## src/rtl/cam_capture_ds_pkg.sv

```systemverilog
// rtl/cam_capture_ds_pkg.sv - shared encodings and field widths for the camera capture path
package cam_capture_ds_pkg;

  // Source format codes as presented on the fmt port
  localparam logic [1:0] FMT_RGB565 = 2'b00;
  localparam logic [1:0] FMT_RGB444 = 2'b01;
  localparam logic [1:0] FMT_Y      = 2'b10;

  typedef enum logic [1:0] {
    ST_IDLE    = 2'd0,
    ST_WAIT_VS = 2'd1,
    ST_ACTIVE  = 2'd2,
    ST_DONE    = 2'd3
  } state_t;

  // Per-component widths of the supported buffer colour depths
  localparam int RGB332_R_BITS = 3;
  localparam int RGB332_G_BITS = 3;
  localparam int RGB332_B_BITS = 2;
  localparam int RGB444_R_BITS = 4;
  localparam int RGB444_G_BITS = 4;
  localparam int RGB444_B_BITS = 4;
  localparam int RGB565_R_BITS = 5;
  localparam int RGB565_G_BITS = 6;
  localparam int RGB565_B_BITS = 5;

  function automatic int r_bits(input int dw);
    return (dw == 8) ? RGB332_R_BITS : (dw == 12) ? RGB444_R_BITS : RGB565_R_BITS;
  endfunction

  function automatic int g_bits(input int dw);
    return (dw == 8) ? RGB332_G_BITS : (dw == 12) ? RGB444_G_BITS : RGB565_G_BITS;
  endfunction

  function automatic int b_bits(input int dw);
    return (dw == 8) ? RGB332_B_BITS : (dw == 12) ? RGB444_B_BITS : RGB565_B_BITS;
  endfunction

endpackage

```

## src/rtl/cam_capture_ds_pix_convert.sv

```systemverilog
// rtl/cam_capture_ds_pix_convert.sv - combinational byte-pair to buffer-word colour conversion
module cam_capture_ds_pix_convert
  import cam_capture_ds_pkg::*;
#(
  parameter int DW = 8
) (
  input  logic [1:0]    fmt,
  input  logic [7:0]    hi,
  input  logic [7:0]    lo,
  output logic [DW-1:0] pix
);

  localparam int RB = r_bits(DW);
  localparam int GB = g_bits(DW);
  localparam int BB = b_bits(DW);

  logic [4:0] r5;
  logic [5:0] g6;
  logic [4:0] b5;

  // Expand every source format to RGB565-equivalent components; reserved code falls back to RGB565
  always_comb begin
    r5 = hi[7:3];
    g6 = {hi[2:0], lo[7:5]};
    b5 = lo[4:0];
    case (fmt)
      FMT_RGB444: begin
        r5 = {hi[3:0], hi[3]};
        g6 = {lo[7:4], lo[7:6]};
        b5 = {lo[3:0], lo[3]};
      end
      FMT_Y: begin
        r5 = hi[7:3];
        g6 = hi[7:2];
        b5 = hi[7:3];
      end
      default: ;
    endcase
  end

  // Narrower buffer depths keep only the component MSBs
  assign pix = {r5[4 -: RB], g6[5 -: GB], b5[4 -: BB]};

  // Low component bits are intentionally dropped for narrow DW
  logic unused_bits;
  assign unused_bits = ^{r5, g6, b5};

endmodule

```

## src/rtl/cam_capture_ds.sv

```systemverilog
// rtl/cam_capture_ds.sv - OV7670 capture, pixel assembly, decimation and frame-buffer write port
module cam_capture_ds
  import cam_capture_ds_pkg::*;
#(
  parameter int CAM_W = 640,
  parameter int CAM_H = 480,
  parameter int DEC_X = 4,
  parameter int DEC_Y = 4,
  parameter int DW    = 8,
  parameter int AW    = 15
) (
  input  logic          clk,
  input  logic          rst,
  input  logic          arm,
  input  logic          cont,
  input  logic [1:0]    fmt,
  input  logic          href,
  input  logic          vsync,
  input  logic [7:0]    d,
  output logic          ram_we,
  output logic [AW-1:0] ram_addr,
  output logic [DW-1:0] ram_data,
  output logic          busy,
  output logic          frame_done,
  output logic [7:0]    frame_cnt,
  output logic          err
);

  // Counters saturate one past the active size so overrun stays detectable
  localparam int CW = $clog2(CAM_W + 1);
  localparam int RW = $clog2(CAM_H + 1);
  localparam logic [CW-1:0] COL_MAX = CW'(CAM_W);
  localparam logic [RW-1:0] ROW_MAX = RW'(CAM_H);
  localparam logic [CW-1:0] X_MASK  = CW'(DEC_X - 1);
  localparam logic [RW-1:0] Y_MASK  = RW'(DEC_Y - 1);

  state_t        state;
  logic          vsync_d, href_d, arm_d;
  logic [1:0]    fmt_q;
  logic          phase;
  logic [7:0]    hi_q;
  logic [CW-1:0] col;
  logic [RW-1:0] row;
  logic [AW-1:0] wr_ptr;
  logic [DW-1:0] pix;

  logic arm_rise, vsync_rise, vsync_fall, href_fall, in_range, on_grid;

  assign arm_rise   = arm & ~arm_d;
  assign vsync_rise = vsync & ~vsync_d;
  assign vsync_fall = ~vsync & vsync_d;
  assign href_fall  = ~href & href_d;
  assign in_range   = (col < COL_MAX) && (row < ROW_MAX);
  assign on_grid    = ((col & X_MASK) == '0) && ((row & Y_MASK) == '0);

  cam_capture_ds_pix_convert #(.DW(DW)) u_conv (
    .fmt (fmt_q),
    .hi  (hi_q),
    .lo  (d),
    .pix (pix)
  );

  // Delayed copies for edge detection; arm_d starts high so a level held through reset is not a new arm
  always_ff @(posedge clk or posedge rst) begin
    if (rst) begin
      vsync_d <= 1'b0;
      href_d  <= 1'b0;
      arm_d   <= 1'b1;
    end else begin
      vsync_d <= vsync;
      href_d  <= href;
      arm_d   <= arm;
    end
  end

  // Capture FSM with pixel assembly, decimation, addressing and registered outputs
  always_ff @(posedge clk or posedge rst) begin
    if (rst) begin
      state      <= ST_IDLE;
      fmt_q      <= FMT_RGB565;
      phase      <= 1'b0;
      hi_q       <= '0;
      col        <= '0;
      row        <= '0;
      wr_ptr     <= '0;
      ram_we     <= 1'b0;
      ram_addr   <= '0;
      ram_data   <= '0;
      busy       <= 1'b0;
      frame_done <= 1'b0;
      frame_cnt  <= '0;
      err        <= 1'b0;
    end else begin
      ram_we     <= 1'b0;
      frame_done <= 1'b0;
      if (arm_rise) err <= 1'b0;
      if (!arm) begin
        state <= ST_IDLE;
        busy  <= 1'b0;
      end else begin
        case (state)
          ST_IDLE: begin
            if (arm_rise) state <= ST_WAIT_VS;
          end
          ST_WAIT_VS: begin
            if (vsync_fall) begin
              state  <= ST_ACTIVE;
              busy   <= 1'b1;
              fmt_q  <= fmt;
              col    <= '0;
              row    <= '0;
              wr_ptr <= '0;
              phase  <= 1'b0;
            end
          end
          ST_ACTIVE: begin
            if (href) begin
              if (!phase) begin
                hi_q  <= d;
                phase <= 1'b1;
              end else begin
                phase <= 1'b0;
                if (col < COL_MAX) col <= col + 1'b1;
                if (!in_range) begin
                  err <= 1'b1;
                end else if (on_grid) begin
                  ram_we   <= 1'b1;
                  ram_addr <= wr_ptr;
                  ram_data <= pix;
                  wr_ptr   <= wr_ptr + 1'b1;
                end
              end
            end else if (href_fall) begin
              phase <= 1'b0;
              col   <= '0;
              if (row < ROW_MAX) row <= row + 1'b1;
              if (phase) err <= 1'b1;
            end
            if (vsync_rise) begin
              state      <= ST_DONE;
              busy       <= 1'b0;
              frame_done <= 1'b1;
              frame_cnt  <= frame_cnt + 8'd1;
            end
          end
          ST_DONE: begin
            state <= cont ? ST_WAIT_VS : ST_IDLE;
          end
          default: state <= ST_IDLE;
        endcase
      end
    end
  end

endmodule

```

## config.mk

```make
export PLATFORM = asap7
export DESIGN_NAME = cam_capture_ds
export DESIGN_NICKNAME = d
export VERILOG_FILES = /design/src/rtl/cam_capture_ds_pkg.sv /design/src/rtl/cam_capture_ds_pix_convert.sv /design/src/rtl/cam_capture_ds.sv
export SDC_FILE = /design/constraint.sdc
export NUM_CORES = 1
export LEC_CHECK = 0
export BUFFER_PORTS_ARGS = -buffer_cell BUFx4_ASAP7_75t_R
export CAP_MARGIN = 20
export CORE_MARGIN = 1.2
export CORE_UTILIZATION = 45
export CORNER = TC
export CTS_BUF_LIST = BUFx16f_ASAP7_75t_R
export DETAILED_ROUTE_END_ITERATION = 8
export GPL_ROUTABILITY_DRIVEN = 0
export PLACE_DENSITY = 0.68
export REMOVE_ABC_BUFFERS = 1
export SLEW_MARGIN = 10
export SYNTH_ARGS = -nofsm -noshare
export SYNTH_HDL_FRONTEND = slang
export SYNTH_SLANG_ARGS = --single-unit
```

## constraint.sdc

```tcl
# times in ps, capacitances in fF
create_clock -name clk -period 490 [get_ports clk]
set_input_delay 73.5 -clock clk [delete_from_list [all_inputs] [get_ports clk]]
set_output_delay 73.5 -clock clk [all_outputs]
set_load 2 [all_outputs]
```

Word level (Yosys, flattened, before mapping)
Index checks and enable logic that the tools add are counted.
{"block": "op_classes", "addsub": 4, "reduce_logical": 16, "eq_ne": 20, "n_lt_le_gt_ge": 2, "muxes": 52, "bitwise_logic": 9}
{"op": "$mux W15", "count": 5}
{"op": "$mux W10", "count": 5}
{"op": "$mux W9", "count": 4}
{"op": "$pmux W15 S2", "count": 1}
{"op": "$mux W1", "count": 25}
{"op": "$pmux W10 S2", "count": 1}
{"op": "$ne A3 B3 Y1 const B", "count": 6}
{"op": "$pmux W9 S2", "count": 1}
{"op": "$reduce_and A6 Y1", "count": 3}
{"op": "$ne A2 B2 Y1 const B", "count": 8}
{"op": "$add A15 B1 Y15 const B", "count": 1}
{"op": "$pmux W6 S2", "count": 1}
{"op": "$reduce_and A3 Y1", "count": 4}
{"op": "$add A10 B1 Y10 const B", "count": 1}
{"op": "$logic_not A10 Y1", "count": 1}
{"op": "$lt A10 B10 Y1 const B", "count": 1}
{"op": "$pmux W5 S2", "count": 1}
{"op": "$add A9 B1 Y9 const B", "count": 1}
{"op": "$logic_not A9 Y1", "count": 1}
{"op": "$lt A9 B9 Y1 const B", "count": 1}
{"op": "$add A8 B1 Y8 const B", "count": 1}
{"op": "$mux W2", "count": 4}
{"op": "$pmux W2 S4", "count": 1}
{"op": "$reduce_and A4 Y1", "count": 2}
{"op": "11 further kinds", "count": 23}
{"block": "totals", "input_bits": 16, "regBits": 85, "output_inout_bits": 35, "wordCells": 120}

Logic depth before layout (Yosys ltp)
{"block": "depth", "ltp_word": 8, "mapped_depth": 8, "mapped_depth_nobuf": 5}

By module
Synthesis repeated with hierarchy kept, for this count alone.
{"block": "hier_totals", "cells_unflattened": 455, "hier_area_um2": 64.662}
{"mod": "cam_capture_ds", "cells_per_inst": 417, "n_inst": 1, "area_per_inst_um2": 61.046, "seq_area_each_um2": 32.222}
{"mod": "cam_capture_ds_pix_convert", "cells_per_inst": 38, "n_inst": 1, "area_per_inst_um2": 3.616, "seq_area_each_um2": 0.000}

Worst setup path before layout
OpenSTA, ideal clock, no wires.
{"block": "synth_timing", "path_kind": "flip-flop to flip-flop", "start": "reg state[1]", "end": "reg wr_ptr[2]", "path_buffers": 2, "setup_ps": 18.8, "synth_period_minus_slack_ps": 287.0, "slack_ps": 203.0, "stages_incl_launch_ff": 8, "required_ps": 471.2, "arrival_time_ps": 268.2, "cell_sequence": "DFFASRHQNx1 > INVx1 > AND4x2 > AND3x1 > BUFx6f > BUFx6f > AND3x1 > AO21x2"}
{"block": "synth_between", "elab_chain_len": 3, "word_cells_on_any_way": 10, "cone_classes": "eq/ne: 7; mux: 1; reduce/logical: 2"}
{"element": "start: declaration", "line_no": "cam_capture_ds.sv:37", "text": "state_t state;"}
{"element": "start signal: assignment", "line_no": "cam_capture_ds.sv:147", "text": "state <= cont ? ST_WAIT_VS : ST_IDLE;"}
{"element": "$eq A2 B2 Y1 / $eq A2 B1 Y1 (equally long branches)", "line_no": "cam_capture_ds.sv:101", "text": "case (state)"}
{"element": "$ne A2 B2 Y1 (no source line) / $reduce_bool A2 Y1 (equally long branches)"}
{"element": "$reduce_and A7 Y1 (no source line)"}
{"element": "end signal: assignment", "line_no": "cam_capture_ds.sv:130", "text": "wr_ptr <= wr_ptr + 1'b1;"}
{"element": "end: declaration", "line_no": "cam_capture_ds.sv:44", "text": "logic [AW-1:0] wr_ptr;"}
Several ways; a longest one is shown, not always the timed one.
A chain may end at the register's enable or synchronous reset.

Final worst setup path
{"block": "layout_timing", "start": "reg state[1]", "end": "reg wr_ptr[5]"}
Same word-level chain as after synthesis.

==> impl_metrics.env <==
export IMPL_initial_core_util=0.465
export IMPL_syn_avg_cell_area_um2=0.142
export IMPL_p_sw_mw=0.204
export IMPL_hold_viol=0
export IMPL_rsz0062_at_grt="no"
export IMPL_period_needed_ps=361
export IMPL_slew_headroom=0.303
export IMPL_drt_pass1_iterations=3
export IMPL_placementRows=43
export IMPL_drv_slew=0
export IMPL_die_area_um2=206
export IMPL_n_antenna_cell=0
export IMPL_yosysTopAreaCellShare=0.496
export IMPL_clockBufferDepth=2
export IMPL_worst_r2r_path_depth=5
export IMPL_hold_depth=1
export IMPL_p_clk_frac=0.347
export IMPL_worst_ep_arrival_time_ps=401
export IMPL_wl_per_cell_um=1.71
export IMPL_cts_root_buf="BUFx16f"
export IMPL_synth_xor_area_frac=0.0229
export IMPL_critPathCaptureType="flip-flop"
export IMPL_grt_first_pass_wirelength_um=1890
export IMPL_pwr_share_comb=0.276
export IMPL_die_y_um=14.3
export IMPL_required_ps=530
export IMPL_synth_area_top_cells="DFFASRHQNx1, AO21x1, OA21x2, INVx1, NAND2x1"
export IMPL_synth_simple_area_share=0.193
export IMPL_power_internal_mw=0.422
export IMPL_syn_inst=451
export IMPL_vdd_ir_drop_max_mv=2.75
export IMPL_r2r_slack_ps=129
export IMPL_synth_compound_area_frac=0.211
export IMPL_ant_nets=0
export IMPL_cap_violations=0
export IMPL_regToRegEndpoint="wr_ptr[5]"
export IMPL_grt_usage=0.0697
export IMPL_p_sw_frac=0.326
export IMPL_yosysSeqAreaShare=0.496
export IMPL_area_growth_syn_to_layout_pct=20.6
export IMPL_critPathMaxFanout=17
export IMPL_post_cts_setup_buffers=0
export IMPL_cts_tree="built"
export IMPL_grt_remaining_overflow=0
export IMPL_synth_largest_area_cell="DFFASRHQNx1"
export IMPL_crit_type="flip-flop to flip-flop"
export IMPL_hold_end="vsync_d"
export IMPL_timing_hold_ws_ps=37.9
export IMPL_critical_path_slowest_cell="AND4x1"
export IMPL_clkSinkCount=84
export IMPL_final_area_um2=77.4
export IMPL_io_buffer_count=50
export IMPL_first_iter_violations=83
export IMPL_min_period_over_period=0.737
export IMPL_nets=594
export IMPL_finalNonFillerCells=669
export IMPL_synth_most_common_cell="DFFASRHQNx1"
export IMPL_routed_wl_um=1150
export IMPL_start_kind="flip-flop"
export IMPL_p_per_area_mw_per_mm2=8100
export IMPL_grt_max_degree=48
export IMPL_die_x_um=14.3
export IMPL_yosys_warnings=1
export IMPL_clock_latency_ps=47
export IMPL_core_area_um2=138
export IMPL_yosysUniqueCellTypes=34
export IMPL_seq_power_share=0.376
export IMPL_skew_ps=3.55
export IMPL_syn_area_um2=64.2
export IMPL_vias_per_cell=6.46
export IMPL_worstPathCellList="INVx1 -> AND4x1 -> AOI21x1 -> AO21x1 -> AO22x2"
export IMPL_slowest_delay_ps=92
export IMPL_fmax_ghz=2.77
export IMPL_ios=51
export IMPL_synth_comb_area_leader="compound AO/OA/AOI/OAI gates"
export IMPL_worstMarginPinSlew_ps=223
export IMPL_vias=4322
export IMPL_ys_seq_elements=84
export IMPL_placed_cells=653
export IMPL_synth_top_flop_cell="DFFASRHQNx1"
export IMPL_cts_hold_fix_buffers=0
export IMPL_cts_resized=0
export IMPL_grt_pass1_vias=4024
export IMPL_path_clk_slew_ps=11
export IMPL_dpl_hpwl_um=841
export IMPL_fin_tns_setup_ps=0
export IMPL_drc=0
export IMPL_synthAdderAreaFrac=0
export IMPL_drive_gt1_frac=0.271
export IMPL_p_total_mw=0.626
export IMPL_cts_buffers=9
export IMPL_hold_start="vsync"
export IMPL_synth_async_reset_ratio=1.00
export IMPL_outcome="finished clean"
export IMPL_htreeDepth=3
export IMPL_hp_class="input pin to flip-flop"
export IMPL_reg2reg_from="state[1]"
export IMPL_place_area_um2=73.9
export IMPL_setup_violations=0
export IMPL_synthTopCellsByCount="DFFASRHQNx1, INVx1, AO21x1, OA21x2, NAND2x1"
export IMPL_leakage_nw=60.6
==> routing by layer <==
| layer | up-vias | routed length [um] | track usage |
|---|---|---|---|
| M1 | 1674 | - | - |
| M7 | - | 0 | 0 |
| M4 | 42 | 70 | 0.0195 |
| M3 | 167 | 578 | 0.138 |
| M2 | 2439 | 457 | 0.157 |
| M5 | 0 | 38 | 0.0281 |
| M6 | 0 | 0 | 0 |
==> metrics by stage <==
| stage | utilization | setup slack [ps] |
|---|---|---|
| after CTS | 0.561 | 129 |
| after global placement | 0.536 | 140 |
| after detailed placement | 0.536 | 132 |
| after floorplan | - | 95.7 |
| after global routing | 0.561 | 113 |
| final | 0.561 | 129 |
==> cells by family after synthesis <==
family | after synthesis
AO/OA/AOI/OAI | 132
XOR/XNOR | 9
buffers and inverters | 91
flip-flops | 84
other | 1
AND/OR/NAND/NOR | 134
==> power groups by stage <==
stage,logic [mW],registers [mW],clock network (mW)
2_1_floorplan,0.135,0.232,0
3_3_place_gp,0.172,0.237,0
3_5_place_dp,0.174,0.238,0
4_1_cts,0.174,0.235,0.220
5_1_grt,0.183,0.238,0.227
6_report,0.173,0.236,0.218
==> cells in the final DEF (no fill, tap or decap), types with 3 or more instances in the layout <==
cell type    netlist  layout
INVx2              1       3
AO21x1            58      58
OR2x2              9       9
BUFx4              0      50
TIEHIx1            1      84
AOI21x1            5       5
OR4x1              5       5
DFFASRHQNx1       84      84
AND4x1             6       6
INVx4              1       3
INVx1             71      71
OA211x2           15      15
BUFx16f            0       9
OAI21x1            6       6
NOR2x1            19      19
AND3x1            21      21
AND2x2            17      17
NAND2x1           30      30
OR3x1             18      18
OAI22x1            8       8
XNOR2x2            7       7
OA21x2            35      35
==> worst max-delay path, delay by kind of cell (launching register included) <==
family	cells	cell delay (ps)
AOI/OAI and AO/OA	3	137
and+or+nand+nor	1	92
DFF	1	77
buffers and inverters	1	42
==> cell type report <==
cell class              instances  area [um^2]
clock buffers                   9         2.89
clock inverters                 7        0.525
fillers                       722         60.6
inverters                      73         3.27
multi-input cells             275         27.4
flip-flops and latches         84         31.8
well taps                      86         2.51
tie cells                      84         3.67
repair buffers                 51         5.25
==> sequential cells by signal, indices dropped and copies added, names as in the netlist <==
signal      count
col            10
hi_q            7
frame_done      1
fmt_q           2
state           2
ram_we          1
phase           1
href_d          1
wr_ptr         15
vsync_d         1
busy            1
ram_addr       15
ram_data        8
arm_d           1
row             9
err             1
frame_cnt       8
==> how the worst max path moves through the flow <==
stage                     slack (ps)     start  depth (start not counted)        end
after CTS                        129  state[1]                          5  wr_ptr[5]
after global routing             113  state[1]                          5  wr_ptr[5]
after global placement           140  state[1]                          5  wr_ptr[5]
after detailed placement         132  state[1]                          5  wr_ptr[5]
final                            129  state[1]                          5  wr_ptr[5]
after floorplan                   96       rst                          1      arm_d
Note: power is estimated with default switching activity, not from simulation.
